[config.mk]
export PLATFORM = asap7
export DESIGN_NAME = execute_stage
export DESIGN_NICKNAME = d
export VERILOG_FILES = /design/src/rtl/riscv_pkg.sv /design/src/rtl/alu.sv /design/src/rtl/execute_stage.sv
export SDC_FILE = /design/constraint.sdc
export NUM_CORES = 1
export LEC_CHECK = 0
export CORE_ASPECT_RATIO = 1.25
export CORE_MARGIN = 1
export CORE_UTILIZATION = 30
export CORNER = BC
export CTS_BUF_LIST = BUFx4_ASAP7_75t_R BUFx8_ASAP7_75t_R
export DETAILED_ROUTE_END_ITERATION = 7
export DONT_BUFFER_PORTS = 1
export GPL_TIMING_DRIVEN = 0
export HOLD_SLACK_MARGIN = 12.0
export PLACE_DENSITY = 0.5
export SYNTH_ARGS = -nofsm -noshare
export SYNTH_HDL_FRONTEND = slang
export SYNTH_SLANG_ARGS = --single-unit
export TNS_END_PERCENT = 100
[constraint.sdc]
# times in ps, capacitances in fF
create_clock -name i_clk -period 2220 [get_ports i_clk]
set_input_delay 333 -clock i_clk [delete_from_list [all_inputs] [get_ports i_clk]]
set_output_delay 333 -clock i_clk [all_outputs]
set_load 2 [all_outputs]
[src/rtl/riscv_pkg.sv]
`default_nettype none
// ============================================================================
// Module      : riscv_pkg
// Description : Shared encodings for the five-stage RISC-V pipeline.
// Revision    : 1.0
// ============================================================================
package riscv_pkg;

  typedef enum logic [2:0] {
    ALU_ADD = 3'b000,
    ALU_SUB = 3'b001,
    ALU_AND = 3'b010,
    ALU_OR  = 3'b011,
    ALU_XOR = 3'b100,
    ALU_SLT = 3'b101
  } alu_ctrl_e;

  typedef enum logic [1:0] {
    RES_ALU = 2'b00,
    RES_MEM = 2'b01,
    RES_PC4 = 2'b10
  } resultsrc_e;

  typedef enum logic [1:0] {
    FWD_RF  = 2'b00,
    FWD_WB  = 2'b01,
    FWD_MEM = 2'b10
  } fwd_sel_e;

endpackage
`default_nettype wire

[src/rtl/alu.sv]
`default_nettype none
// ============================================================================
// Module      : alu
// Description : Combinational ALU with zero flag for the execute stage.
// Revision    : 1.0
// ============================================================================
module alu
  import riscv_pkg::*;
#(
  parameter int DATA_WIDTH = 32
) (
  input  logic [DATA_WIDTH-1:0] i_a,
  input  logic [DATA_WIDTH-1:0] i_b,
  input  logic [2:0]            i_ctrl,
  output logic [DATA_WIDTH-1:0] o_result,
  output logic                  o_zero
);

  logic [DATA_WIDTH-1:0] w_sum;
  logic [DATA_WIDTH-1:0] w_diff;
  logic                  w_lt;

  assign w_sum  = i_a + i_b;
  assign w_diff = i_a - i_b;
  // Signed less-than from the true difference: differing signs decide directly.
  assign w_lt   = (i_a[DATA_WIDTH-1] ^ i_b[DATA_WIDTH-1]) ? i_a[DATA_WIDTH-1]
                                                          : w_diff[DATA_WIDTH-1];

  always_comb begin
    o_result = '0;
    case (i_ctrl)
      ALU_ADD: o_result = w_sum;
      ALU_SUB: o_result = w_diff;
      ALU_AND: o_result = i_a & i_b;
      ALU_OR:  o_result = i_a | i_b;
      ALU_XOR: o_result = i_a ^ i_b;
      ALU_SLT: o_result = {{(DATA_WIDTH-1){1'b0}}, w_lt};
      default: o_result = '0;
    endcase
  end

  assign o_zero = (o_result == '0);

endmodule
`default_nettype wire

[src/rtl/execute_stage.sv]
`default_nettype none
// ============================================================================
// Module      : execute_stage
// Description : RISC-V EX stage: forwarding, ALU, branch target, EX/MEM reg.
// Revision    : 1.0
// ============================================================================
module execute_stage
  import riscv_pkg::*;
#(
  parameter int DATA_WIDTH = 32,
  parameter int ADDR_WIDTH = 5
) (
  input  logic                  i_clk,
  input  logic                  i_rst_n,
  input  logic                  i_regwrite_e,
  input  logic [1:0]            i_resultsrc_e,
  input  logic                  i_memwrite_e,
  input  logic [2:0]            i_aluctrl_e,
  input  logic                  i_alusrc_e,
  input  logic [DATA_WIDTH-1:0] i_rs1_data_e,
  input  logic [DATA_WIDTH-1:0] i_rs2_data_e,
  input  logic [DATA_WIDTH-1:0] i_pc_e,
  input  logic [DATA_WIDTH-1:0] i_pc4_e,
  input  logic [DATA_WIDTH-1:0] i_immext_e,
  input  logic [ADDR_WIDTH-1:0] i_rd_addr_e,
  input  logic [1:0]            i_forward_a_e,
  input  logic [1:0]            i_forward_b_e,
  input  logic [DATA_WIDTH-1:0] i_result_w,
  output logic                  o_zero_e,
  output logic [DATA_WIDTH-1:0] o_pc_target_e,
  output logic                  o_regwrite_m,
  output logic                  o_memwrite_m,
  output logic [1:0]            o_resultsrc_m,
  output logic [DATA_WIDTH-1:0] o_alu_result_m,
  output logic [DATA_WIDTH-1:0] o_write_data_m,
  output logic [ADDR_WIDTH-1:0] o_rd_addr_m,
  output logic [DATA_WIDTH-1:0] o_pc4_m
);

  logic [DATA_WIDTH-1:0] w_src_a;
  logic [DATA_WIDTH-1:0] w_src_b;
  logic [DATA_WIDTH-1:0] w_write_data;
  logic [DATA_WIDTH-1:0] w_alu_result;

  logic                  r_regwrite_m;
  logic                  r_memwrite_m;
  logic [1:0]            r_resultsrc_m;
  logic [DATA_WIDTH-1:0] r_alu_result_m;
  logic [DATA_WIDTH-1:0] r_write_data_m;
  logic [ADDR_WIDTH-1:0] r_rd_addr_m;
  logic [DATA_WIDTH-1:0] r_pc4_m;

  // Select 11 is unused by the hazard unit and falls back to register data.
  always_comb begin
    w_src_a = i_rs1_data_e;
    case (i_forward_a_e)
      FWD_WB:  w_src_a = i_result_w;
      FWD_MEM: w_src_a = r_alu_result_m;
      default: w_src_a = i_rs1_data_e;
    endcase
  end

  always_comb begin
    w_write_data = i_rs2_data_e;
    case (i_forward_b_e)
      FWD_WB:  w_write_data = i_result_w;
      FWD_MEM: w_write_data = r_alu_result_m;
      default: w_write_data = i_rs2_data_e;
    endcase
  end

  assign w_src_b       = i_alusrc_e ? i_immext_e : w_write_data;
  assign o_pc_target_e = i_pc_e + i_immext_e;

  alu #(
    .DATA_WIDTH (DATA_WIDTH)
  ) u_alu (
    .i_a      (w_src_a),
    .i_b      (w_src_b),
    .i_ctrl   (i_aluctrl_e),
    .o_result (w_alu_result),
    .o_zero   (o_zero_e)
  );

  always_ff @(posedge i_clk or negedge i_rst_n) begin
    if (!i_rst_n) begin
      r_regwrite_m   <= 1'b0;
      r_memwrite_m   <= 1'b0;
      r_resultsrc_m  <= 2'b00;
      r_alu_result_m <= '0;
      r_write_data_m <= '0;
      r_rd_addr_m    <= '0;
      r_pc4_m        <= '0;
    end else begin
      r_regwrite_m   <= i_regwrite_e;
      r_memwrite_m   <= i_memwrite_e;
      r_resultsrc_m  <= i_resultsrc_e;
      r_alu_result_m <= w_alu_result;
      r_write_data_m <= w_write_data;
      r_rd_addr_m    <= i_rd_addr_e;
      r_pc4_m        <= i_pc4_e;
    end
  end

  assign o_regwrite_m   = r_regwrite_m;
  assign o_memwrite_m   = r_memwrite_m;
  assign o_resultsrc_m  = r_resultsrc_m;
  assign o_alu_result_m = r_alu_result_m;
  assign o_write_data_m = r_write_data_m;
  assign o_rd_addr_m    = r_rd_addr_m;
  assign o_pc4_m        = r_pc4_m;

endmodule
`default_nettype wire
After elaboration in Yosys (flattened, before gate mapping)
Cells that the tools add are included.
- bits in registers: 105
- output and inout port bits: 138
- logic and storage cells: 30
- add/subtract/negate cells: 3
- equality and inequality tests: 9
- muxes and demuxes: 5
- bitwise logic cells: 4
- reduce and logical (&&, ||, !) cells: 2
- operator list (kind ; count):
    32-bit one-hot mux with 6 select lines ; 1
    32-bit one-hot mux with 2 select lines ; 2
    32-bit adder ; 2
    32-bit AND ; 1
    32-bit logical NOT ; 1
    32-bit 2-to-1 mux ; 1
    32-bit OR ; 1
    32-bit subtractor ; 1
    32-bit XOR ; 1
    3-bit by 2-bit == test with 1-bit output, second input constant ; 2
    3-bit == test, second input constant ; 2
    2-bit by 1-bit == test with 1-bit output, second input constant ; 2
    2-bit == test, second input constant ; 2
    3-bit by 1-bit == test with 1-bit output, second input constant ; 1
    3-bit logical NOT ; 1
    1-bit 2-to-1 mux ; 1
    1-bit XOR ; 1

Logic depth before layout (Yosys ltp)
Gate-level depths: netlist of the first run.
- word-level depth: 7
- mapped depth: 27
- depth with buffers taken out: 23

Cells and area by module
A second synthesis of the first run with hierarchy kept.
- cells, all modules: 1791
- area, all modules: 207.678 um2
- modules (own cells, without submodules) (module ; instances ; cells each ; area each (um2) ; sequential area each (um2)):
    execute_stage ; 1 ; 932 ; 117.369 ; 39.803
    alu ; 1 ; 859 ; 90.309 ; 0.000

Worst setup path before layout of the first run
Ideal clock, no wire load.
- kind: input-to-output
- from: input i_forward_a_e[1]
- to: output o_zero_e
- arrival: 886.7 ps
- data required time: 1887.0 ps
- setup slack: 1000.3 ps
- stages: 27
- path buffers: 5
- cells stage by stage: BUFx6f BUFx4f BUFx2 BUFx2 BUFx2 AND2x2 AO21x1 AO21x1 INVx1 XNOR2x2 NOR2x1 AND3x1 AO21x1 AND3x1 OAI22x1 MAJx2 MAJx2 FAx1 OR4x1 OAI21x1 OR2x2 OR5x1 OR5x1 NOR2x1 AND5x1 AND5x1 AND5x2
- cells in the longest elaborated chain, start to end: 6
- ends and longest elaborated chain (item ; RTL line ; source):
    start: declaration ; execute_stage.sv:26 ; input logic [1:0] i_forward_a_e,
    2-bit == test / 2-bit by 1-bit == test with 1-bit output (equally long branches) ; execute_stage.sv:56 ; case (i_forward_a_e)
    32-bit one-hot mux with 2 select lines * ; execute_stage.sv:56 ;
    32-bit subtractor / 1-bit XOR (equally long branches) ; alu.sv:24, alu.sv:26 ;
    1-bit 2-to-1 mux ; alu.sv:26 ; assign w_lt = (i_a[DATA_WIDTH-1] ^ i_b[DATA_WIDTH-1]) ? i_a[DATA_WIDTH-1]
    32-bit one-hot mux with 6 select lines * ; alu.sv:31 ; case (i_ctrl)
    named net u_alu.o_result[0] ; alu.sv:15 ; output logic [DATA_WIDTH-1:0] o_result,
    32-bit logical NOT * ; alu.sv:42 ; assign o_zero = (o_result == '0);
    end: declaration ; execute_stage.sv:29 ; output logic o_zero_e,
The timed path passes the listed nets; every way through them passes the cells marked *.

Final worst setup path of the first run
Same ends and word-level chain as after synthesis.

==> metrics, run 1 <==
GRT Util Overall 10.6%; Finish-stage setup viols 0; pin count of the biggest net entering global routing 106; HP Class reg2reg; minimum clock period 1305 ps; M4 GRT Util 5.81%; vias in the first global route 14500; CTS clock-pin slew for the worst setup and hold paths 17 ps; P_leak 124 nW; via count 16600; Buf/Inv on CP 6; worst hold stages 3; ys flop type DFFASRHQNx1; final antenna-violating net count 0; mapped cell area 194 sq um; CTS Root Cell BUFx8; global-route wire length before repair 9570 microns; Total Wirelength 6930 microns; M2 global-route usage 21.2%; placement row count 105; Clock Sinks 105; total negative slack 0 ps; gr ovfl total 0; Worst EP required 1887 ps; RR Startpoint o_alu_result_m[3]; Die X 24.8 microns; First-pass DRT Iterations 4; boundary pin count 349; via-per-instance ratio 8.49; startpoint types input pin; hold buffer count at CTS 0; sequential fraction of the synthesis area 20.5%; RSZ-0062 raised after global routing false; HPWL after DPL 5850 microns; global-route M3 utilization 21.9%; CP Class in2out; GRT busiest layer M3; yosys warns 1; drt wl/cell 3.55 microns; Setup Skew 3.60 ps; Die Area 753 sq um; max-slew violations 0; WP data arrival 972 ps; FF-to-FF path depth 16; cell family with most CP delay simple AND/OR/NAND/NOR gates; design area 208 sq um; post-CTS setup buffers 0; dpl cells 1935; number of synthesized register bits 105; post-placement cell area 205 sq um; gp weighted congestion 0.612; CP Capture Type output port; Hold Startpoint o_alu_result_m[1]; Nets 1950; CP peak stage delay 38 ps; core area 643 sq um; r2r endpoint o_alu_result_m[31]; worst hold endpoint o_write_data_m[1]; setup slack, reg-to-reg 1753 ps; ys async rst share 100%; Peak VDD IR 437 uV; TritonCTS Buffers 9; post-synth cell types 51; H-tree levels 3; FMAX 766 MHz; Initial DRC Count 335; Post-Layout Cell Count 1951; Critical-path top delay cell OR5x1; max-capacitance violation count 0; n_diodes 0; Worst-Margin Slew 211 ps; power density over cell area 1670 nW/um^2; most frequent cells in the layout AO21x1 (228), AND2x2 (191), INVx1 (176); Fin. Hold Viols 0; TritonCTS clock tree done; share of layout cells above drive strength 1 43.1%; most common cell after layout, fill and taps aside AO21x1; Avg Inst Size Synth 0.120 sq um; Starting Density 30.2%; status complete, no violations; Cells after Synth 1621; port bufs 0; Synth-to-Final Area Change 7.08%; number of gates resized after cts 0; relative slew slack 34.1%; worst skew pair latency 46 ps; # DRC 0; Die Y 30.4 microns; CP max FO 10; maximum clock path buffer count 2; fin crit share 58.8%
[worst max-delay path by stage]
stage                                 from        to  slack (ps)  cells after the start
final                     i_forward_a_e[1]  o_zero_e         915                     27
after detailed placement  i_forward_a_e[1]  o_zero_e         921                     27
after floorplan           i_forward_a_e[1]  o_zero_e        1000                     27
after CTS                 i_forward_a_e[1]  o_zero_e         921                     27
after global routing      i_forward_a_e[1]  o_zero_e         897                     27
after global placement    i_forward_a_e[1]  o_zero_e         923                     27
[cells in the mapped netlist, types with 6 or more instances]
cell | n | area, sq um
AND2x2 | 191 | 16.7
AND3x1 | 28 | 2.45
AND4x1 | 8 | 0.816
AO21x1 | 228 | 19.9
AO221x1 | 38 | 5.54
AO31x2 | 11 | 2.57
AO32x1 | 17 | 1.98
AOI211x1 | 9 | 1.57
AOI21x1 | 33 | 3.85
AOI221x1 | 31 | 6.33
BUFx2 | 72 | 5.25
DFFASRHQNx1 | 105 | 39.8
INVx1 | 176 | 7.70
MAJx2 | 84 | 11.0
NAND2x1 | 69 | 6.04
NOR2x1 | 71 | 6.21
OA211x2 | 104 | 12.1
OA21x2 | 37 | 3.78
OA22x2 | 6 | 0.875
OAI21x1 | 18 | 2.10
OR2x2 | 74 | 6.47
OR3x1 | 22 | 1.92
XNOR2x2 | 68 | 10.9
XOR2x2 | 51 | 8.18
[logic make-up (layout without fill, tap and decap cells)]
logic type	after synthesis	after routing	synth area share, %
AO/OA/AOI/OAI	553	553	33.1
XOR/XNOR	120	120	9.92
adder cells (fa/ha/maj)	87	87	5.99
buffers and inverters	267	283	7.78
flip-flops	105	105	20.5
other	1	105	0.0225
AND/OR/NAND/NOR	488	488	22.7
[area by class of cell]
class                   instances  area (sq um)
multi-input cells            1248           139
tie cells                     105          4.59
clock inverters                 7          1.50
well taps                     210          6.12
flip-flops and latches        105          39.8
clock buffers                   9          1.57
fillers                      3156           435
inverters                     181          8.02
plain buffers                  86          7.09
[through the flow]
| step | total power [mW] | utilization [%] | hold WS (ps) | setup WS [ps] |
|---|---|---|---|---|
| after global placement | 0.293 | 31.9 | 68.4 | 923 |
| after floorplan | 0.266 | - | 59.6 | 1000 |
| after detailed placement | 0.294 | 31.9 | 68.1 | 921 |
| after global routing | 0.358 | 32.3 | 71.6 | 897 |
| after CTS | 0.348 | 32.3 | 69.4 | 921 |
| final | 0.347 | 32.3 | 69.5 | 915 |
[worst reg2reg max path: cells and delay by family (launching register included)]
kind	cells	stage delay [ps]
AND/OR/NAND/NOR	4	83
AO/OA/AOI/OAI	8	198
flip-flops	1	51
adder cells (fa/ha/maj)	3	91
XOR/XNOR	1	41
[registers in the layout, summed over array words and instances (netlist names)]
signal,cells
o_regwrite_m,1
o_memwrite_m,1
o_write_data_m,32
o_resultsrc_m,2
o_alu_result_m,32
o_pc4_m,32
o_rd_addr_m,5
[per-layer routing]
layer  share of wire [%]  routed length, microns
M7                  0.12                       8
M4                    14                     974
M5                   4.2                     289
M6                     0                       0
M2                    33                    2300
M3                    48                    3350
[power breakdown]
group / leakage [nW] / internal, mW / switching, mW
sequential: 12.2 / 0.0687 / 0.00470
combinational: 109 / 0.102 / 0.117
clock: 2.15 / 0.0219 / 0.0321
total: 124 / 0.193 / 0.154
Note: power is estimated with default switching activity, not from simulation.
==> inputs of run 2 (changes only) <==
--- a/config.mk
+++ b/config.mk
@@ -5,6 +5,7 @@
 export SDC_FILE = /design/constraint.sdc
 export NUM_CORES = 1
 export LEC_CHECK = 0
+export ABC_AREA = 1
 export CORE_ASPECT_RATIO = 1.25
 export CORE_MARGIN = 1
 export CORE_UTILIZATION = 30
@@ -14,7 +15,7 @@
 export DONT_BUFFER_PORTS = 1
 export GPL_TIMING_DRIVEN = 0
 export HOLD_SLACK_MARGIN = 12.0
-export PLACE_DENSITY = 0.5
+export PLACE_DENSITY = 0.52
 export SYNTH_ARGS = -nofsm -noshare
 export SYNTH_HDL_FRONTEND = slang
 export SYNTH_SLANG_ARGS = --single-unit
==> constraint.sdc (replaced) <==
# times in ps, capacitances in fF
create_clock -name i_clk -period 1190 [get_ports i_clk]
set_input_delay 178.5 -clock i_clk [delete_from_list [all_inputs] [get_ports i_clk]]
set_output_delay 178.5 -clock i_clk [all_outputs]
set_load 2 [all_outputs]
==> run 2 against run 1 <==
  * Worst setup slack worse by 610 ps
  * Power rose by 96%
  * Sequential share of layout area down 2.9 points
  * Utilization shrank 0.24 points
  * Clock power up 67%
  * Sequential power rose by 84%
  * Critical path depth is the same
  * Count of clock-buffer cells in the layout increased by 1
  * Flip-flop and latch count did not move
  * First-iteration DRC count down 41%
  * Synthesized cell count grew 29%
  * Critical endpoint unchanged
  * Highest routed layer unchanged
==> metrics, run 2 <==
Critical-path top delay cell NAND3x1 (was OR5x1); post-CTS setup buffers 0 (unchanged); Synth-to-Final Area Change 5.88% (was 7.08%); Setup Skew 4.28 ps (was 3.60 ps); drt wl/cell 3.31 microns (was 3.55 microns); CTS clock-pin slew for the worst setup and hold paths 15 ps (was 17 ps); Nets 2421 (was 1950); CP dominant cell by count NAND2x1; yosys warns 1 (unchanged); global-route wire length before repair 11200 microns (was 9570 microns); CP max FO 10 (unchanged); CTS Root Cell BUFx8 (unchanged); total negative slack 0 ps (unchanged); status complete, no violations (unchanged); cell depth of the worst setup path 27 (unchanged); most frequent cells in the layout INVx1 (423), NAND2x1 (264), OAI21x1 (224) (was AO21x1 (228), AND2x2 (191), INVx1 (176)); count leader, synth INVx1 (was AO21x1); FF-to-FF path depth 21 (was 16); HP Class reg2reg (unchanged); final antenna-violating net count 0 (unchanged); most common cell after layout, fill and taps aside INVx1 (was AO21x1); worst skew pair latency 48 ps (was 46 ps); fin crit share 74.0%; Die X 26.8 microns (was 24.8 microns); maximum clock path buffer count 2 (unchanged); Commonest cells post-synth INVx1 (423), NAND2x1 (264), OAI21x1 (224) (was AO21x1 (228), AND2x2 (191), INVx1 (176)); max-slew violations 0 (unchanged); number of synthesized register bits 105 (unchanged); Cells after Synth 2092 (was 1621); cell family with most CP delay simple AND/OR/NAND/NOR gates (unchanged); ys async rst share 100% (unchanged); Int Power 0.311 mW (was 0.193 mW); Fin. Hold Viols 0 (unchanged); gp weighted congestion 0.636 (was 0.612); H-tree levels 3 (unchanged); Total Wirelength 8080 microns (was 6930 microns); gr ovfl total 0 (unchanged); r2r endpoint o_alu_result_m[31] (unchanged); number of gates resized after cts 0 (unchanged); Combinational Power Share 66.8% (was 63.3%); Avg Inst Size Synth 0.110 sq um (was 0.120 sq um); minimum clock period 880 ps; top cell type's share of synthesized area 17.3% (was 20.5%); hold buffer count at CTS 0 (unchanged); n_diodes 0 (unchanged); ys flop type DFFASRHQNx1 (unchanged); FMAX 1140 MHz; via-per-instance ratio 7.63 (was 8.49); vias in the first global route 17000 (was 14500); power density over cell area 2780 nW/um^2 (was 1670 nW/um^2); GRT Util Overall 10.7% (was 10.6%); CP peak stage delay 30 ps (was 38 ps); Switch Pwr 0.369 mW (was 0.154 mW); Clock power frac 13.3% (was 15.6%); via count 18600 (was 16600); relative slew slack 27.9% (was 34.1%); placement row count 114 (was 105); TritonCTS Buffers 9 (unchanged); core area 761 sq um (was 643 sq um); Worst-Margin Slew 231 ps (was 211 ps); Die Area 885 sq um (was 753 sq um); RR Startpoint o_alu_result_m[12] (was o_alu_result_m[3]); Starting Density 30.3% (was 30.2%); synth top area cells DFFASRHQNx1 (17%), OAI21x1 (11%), NAND2x1 (10%), AOI21x1 (9.7%), NOR2x1 (8.2%) (was DFFASRHQNx1 (21%), AO21x1 (10%), AND2x2 (8.6%), OA211x2 (6.2%), MAJx2 (5.7%)); startpoint types input pin (unchanged); max-capacitance violation count 0 (unchanged); Worst setup startpoint i_forward_a_e[1] (unchanged); HPWL after DPL 7200 microns (was 5850 microns); switching share of power 54.3% (was 44.4%); Peak VDD IR 885 uV (was 437 uV); Worst EP required 1012 ps (was 1887 ps); setup slack, reg-to-reg 750 ps (was 1753 ps); CP Class in2out (unchanged); RSZ-0062 raised after global routing false (unchanged); Clock Sinks 105 (unchanged); Flop pwr share 19.9% (was 21.1%); crit path to o_zero_e (unchanged); P_leak 138 nW (was 124 nW); mapped cell area 231 sq um (was 194 sq um); Min Hold Slack 55.3 ps (was 69.5 ps); design area 244 sq um (was 208 sq um); CP Capture Type output port (unchanged); post-placement cell area 242 sq um (was 205 sq um); Die Y 33.0 microns (was 30.4 microns); pin count of the biggest net entering global routing 106 (unchanged); First-pass DRT Iterations 6 (was 4); Initial DRC Count 198 (was 335); WP data arrival 702 ps (was 972 ps); # DRC 0 (unchanged); boundary pin count 349 (unchanged); TritonCTS clock tree done (unchanged); fillers 3704 (was 3156); post-synth cell types 46 (was 51); sequential fraction of the synthesis area 17.3% (was 20.5%); Buf/Inv on CP 3 (was 6); share of layout cells above drive strength 1 17.9% (was 43.1%); Final Core Density 32.1% (was 32.3%); port bufs 0 (unchanged); Yosys top cell by area DFFASRHQNx1 (unchanged); Finish-stage setup viols 0 (unchanged)
-- run 2: cell types whose count changed after synthesis, moves of 49 or more --
| cell | delta |
|---|---|
| INVx1 | +247 |
| OAI21x1 | +206 |
| NAND2x1 | +195 |
| AO21x1 | -175 |
| AOI21x1 | +159 |
| NOR2x1 | +145 |
| OA211x2 | -95 |
| MAJx2 | -77 |
| AND2x2 | -68 |
| NAND3x1 | +67 |
| OR2x2 | -63 |
| XNOR2x2 | -60 |
| BUFx2 | -49 |
-- run 2: how the worst min path moves through the flow --
| stage | startpoint | cells past startpoint | to |
|---|---|---|---|
| after CTS | o_alu_result_m[13] | 3 | o_write_data_m[13] |
| after global routing | o_alu_result_m[13] | 3 | o_write_data_m[13] |
| after detailed placement | o_alu_result_m[13] | 3 | o_write_data_m[13] |
| after floorplan | o_alu_result_m[13] | 3 | o_write_data_m[13] |
| after global placement | o_alu_result_m[13] | 3 | o_write_data_m[13] |
| final | o_alu_result_m[13] | 3 | o_write_data_m[13] |
-- run 2: metal layers --
| layer | global-route usage [%] | wire length, microns |
|---|---|---|
| M2 | 19.9 | 2520 |
| M3 | 22.9 | 3990 |
| M4 | 4.05 | 878 |
| M5 | 5.41 | 683 |
| M6 | 0 | 0 |
| M7 | 0 | 8 |
-- run 2: layout make-up --
| type | instances | area, sq um | area share [%] |
|---|---|---|---|
| Multi-Input combinational cell | 1502 | 167 | 68.3 |
| Buffer | 49 | 4.86 | 1.99 |
| Inverter | 435 | 19.3 | 7.89 |
| Clock inverter | 6 | 0.700 | 0.286 |
| Sequential cell | 105 | 39.8 | 16.3 |
| Tap cell | 228 | 6.65 | 2.72 |
| Clock buffer | 10 | 1.68 | 0.686 |
| Tie cell | 105 | 4.59 | 1.88 |
-- run 2: worst min-delay path: cells and delay by family, from the launching register on --
kind	cells	cell delay, ps
DFF	1	43
AOI/OAI and AO/OA	1	10
and+or+nand+nor	1	10
buffers and inverters	1	6
-- run 2: cells by family after synthesis --
kind of cell	after synthesis	synth area share, %
buffers and inverters	484	10.5
XOR/XNOR	80	5.59
AND/OR/NAND/NOR	806	35.0
AO/OA/AOI/OAI	606	31.0
adder cells (fa/ha/maj)	10	0.664
other	1	0.0190
flip-flops	105	17.3
-- run 2: power groups by stage --
stage / clock network (mW) / registers (mW) / logic [mW]
after floorplan: 0 / 0.136 / 0.394
after detailed placement: 0 / 0.138 / 0.452
after global routing: 0.0952 / 0.136 / 0.471
after CTS: 0.0919 / 0.135 / 0.453
final: 0.0904 / 0.135 / 0.454
after global placement: 0 / 0.138 / 0.450
-- run 2: through the flow --
step	power, mW	setup WS (ps)	std cells
floorplan	0.530	417	2196
global placement	0.588	310	2424
detailed placement	0.590	309	2424
CTS	0.680	309	2440
global route	0.703	283	2440
finish	0.680	310	2440
==> inputs of run 3 (changes only) <==
--- a/config.mk
+++ b/config.mk
@@ -15,7 +15,7 @@
 export DONT_BUFFER_PORTS = 1
 export GPL_TIMING_DRIVEN = 0
 export HOLD_SLACK_MARGIN = 12.0
-export PLACE_DENSITY = 0.52
+export PLACE_DENSITY = 0.5
 export SYNTH_ARGS = -nofsm -noshare
 export SYNTH_HDL_FRONTEND = slang
 export SYNTH_SLANG_ARGS = --single-unit
==> constraint.sdc (replaced) <==
# times in ps, capacitances in fF
create_clock -name i_clk -period 840 [get_ports i_clk]
set_input_delay 126 -clock i_clk [delete_from_list [all_inputs] [get_ports i_clk]]
set_output_delay 126 -clock i_clk [all_outputs]
set_load 2 [all_outputs]
==> run 3 against run 2 <==
  * Clock power is 48% higher
  * Critical path type unchanged
  * Sequential share of layout area hardly changed
  * Flip-flop and latch count stayed put
  * Clock skew is 0.79 ps higher
  * Cell count stayed put
  * Combinational power is 42% higher
  * Worst setup slack worse by 240 ps
==> metrics, run 3 (synthesis results as in run 2) <==
Final Core Density 32.1% (about the same); TritonCTS clock tree done (unchanged); Worst EP required 714 ps (was 1012 ps); gp weighted congestion 0.636 (about the same); maximum clock path buffer count 2 (unchanged); Synth-to-Final Area Change 6.04% (was 5.88%); CTS Root Cell BUFx8 (unchanged); Initial DRC Count 231 (was 198); startpoint types input pin (unchanged); max-slew violations 0 (unchanged); Total Wirelength 8200 microns (was 8080 microns); Die X 26.8 microns (unchanged); H-tree levels 3 (unchanged); Die Area 885 sq um (unchanged); CTS clock-pin slew for the worst setup and hold paths 16 ps (was 15 ps); CP Capture Type output port (unchanged); total negative slack 0 ps (unchanged); number of gates resized after cts 0 (unchanged); Clock Sinks 105 (unchanged); fin crit share 92.1%; GRT Util Overall 10.8% (was 10.7%); n_diodes 0 (unchanged); Finish-stage setup viols 0 (unchanged); Setup Skew 5.07 ps (was 4.28 ps); vias in the first global route 16800 (was 17000); P_leak 138 nW (about the same); hold buffer count at CTS 0 (unchanged); FMAX 1290 MHz; power density over cell area 3970 nW/um^2 (was 2780 nW/um^2); WP data arrival 648 ps (was 702 ps); Die Y 33.0 microns (unchanged); via count 18900 (was 18600); core area 761 sq um (unchanged); global-route wire length before repair 11200 microns (about the same); drt wl/cell 3.36 microns (was 3.31 microns); boundary pin count 349 (unchanged); HPWL after DPL 7250 microns (was 7200 microns); share of layout cells above drive strength 1 17.9% (unchanged); relative slew slack 32.8% (was 27.9%); Min Hold Slack 56.0 ps (was 55.3 ps); max-capacitance violation count 0 (unchanged); Nets 2421 (unchanged); CP max FO 10 (unchanged); fillers 3729 (was 3704); worst skew pair latency 48 ps (about the same); most common cell after layout, fill and taps aside INVx1 (unchanged); HP Class reg2reg (unchanged); First-pass DRT Iterations 4 (was 6); storage element area 39.8 sq um (unchanged); Peak VDD IR 1050 uV (was 885 uV); most frequent cells in the layout INVx1 (423), NAND2x1 (264), OAI21x1 (224) (unchanged); placement row count 114 (unchanged); gr ovfl total 0 (unchanged); status complete, no violations (unchanged); Worst-Margin Slew 215 ps (was 231 ps); TritonCTS Buffers 9 (unchanged); Fin. Hold Viols 0 (unchanged); post-CTS setup buffers 0 (unchanged); pin count of the biggest net entering global routing 106 (unchanged); minimum clock period 774 ps; via-per-instance ratio 7.75 (was 7.63); port bufs 0 (unchanged); CP Class in2out (unchanged); multi-input logic area 167 sq um (unchanged); Starting Density 30.3% (unchanged); RSZ-0062 raised after global routing false (unchanged); # DRC 0 (unchanged); final antenna-violating net count 0 (unchanged)
## run 3: final cells by class
cell class	instances	area share, %
Sequential cell	105	16.3
Tie cell	105	1.88
Buffer	49	1.98
Multi-Input combinational cell	1502	68.2
Clock buffer	10	0.715
Inverter	435	7.88
Tap cell	228	2.72
Clock inverter	6	0.405
## run 3: critical path: stages
cell and delay [ps]:
BUFx6f 14, XNOR2x1 37, BUFx12f 25, NAND2x2 21
INVx2 7, OAI21x1 25, NAND3x2 16, NAND2x2 23
NOR2x2 15, AND2x2 22, NAND2x1 13, NOR2x1 20
OAI21x1 13, NAND2x1 15, AOI221x1 22, FAx1 20
OR4x1 30, INVx1 9, AOI21x1 10, NAND3x1 14
OR2x2 18, NOR3x1 13, NAND2x1 13, NOR3x1 13
NAND2x1 22, NOR2x1 12, NAND2x1 11, NOR2x1 15
## run 3: per-stage QoR
stage          instance area [sq um]  std cells  setup WS [ps]  power, mW
4_1_cts                          245       2440           68.8      0.971
2_1_floorplan                    235       2196            172      0.751
6_report                         245       2440           66.2      0.971
3_3_place_gp                     242       2424           71.6      0.834
3_5_place_dp                     242       2424           69.7      0.837
5_1_grt                          245       2440           44.6       1.00
## run 3: path summary, 6_finish.rpt
check,startpoint,end,slack [ps],depth (start not counted)
worst max-delay path,i_forward_b_e[1],o_zero_e,66,28
worst min-delay path,o_alu_result_m[13],o_write_data_m[13],56,3
worst max register to register,o_alu_result_m[12],o_alu_result_m[31],403,21
worst min register to register,o_alu_result_m[13],o_write_data_m[13],56,3
max in group asynchronous,i_rst_n,o_regwrite_m,715,0
min in group asynchronous,i_rst_n,o_write_data_m[29],67,0
## run 3: layer usage
layer / wire (microns) / GRT usage, % / up-vias
M3: 3950 / 22.4 / 1256
M7: 0 / 0 / -
M2: 2690 / 21.0 / 10600
M5: 751 / 5.88 / 12
M1: - / - / 6787
M4: 812 / 3.45 / 305
M6: 1 / 0 / 2
## run 3: power breakdown
group	leakage [nW]	internal, mW	switching [mW]
sequential	12.1	0.176	0.0157
clock	1.97	0.0593	0.0747
combinational	124	0.209	0.436
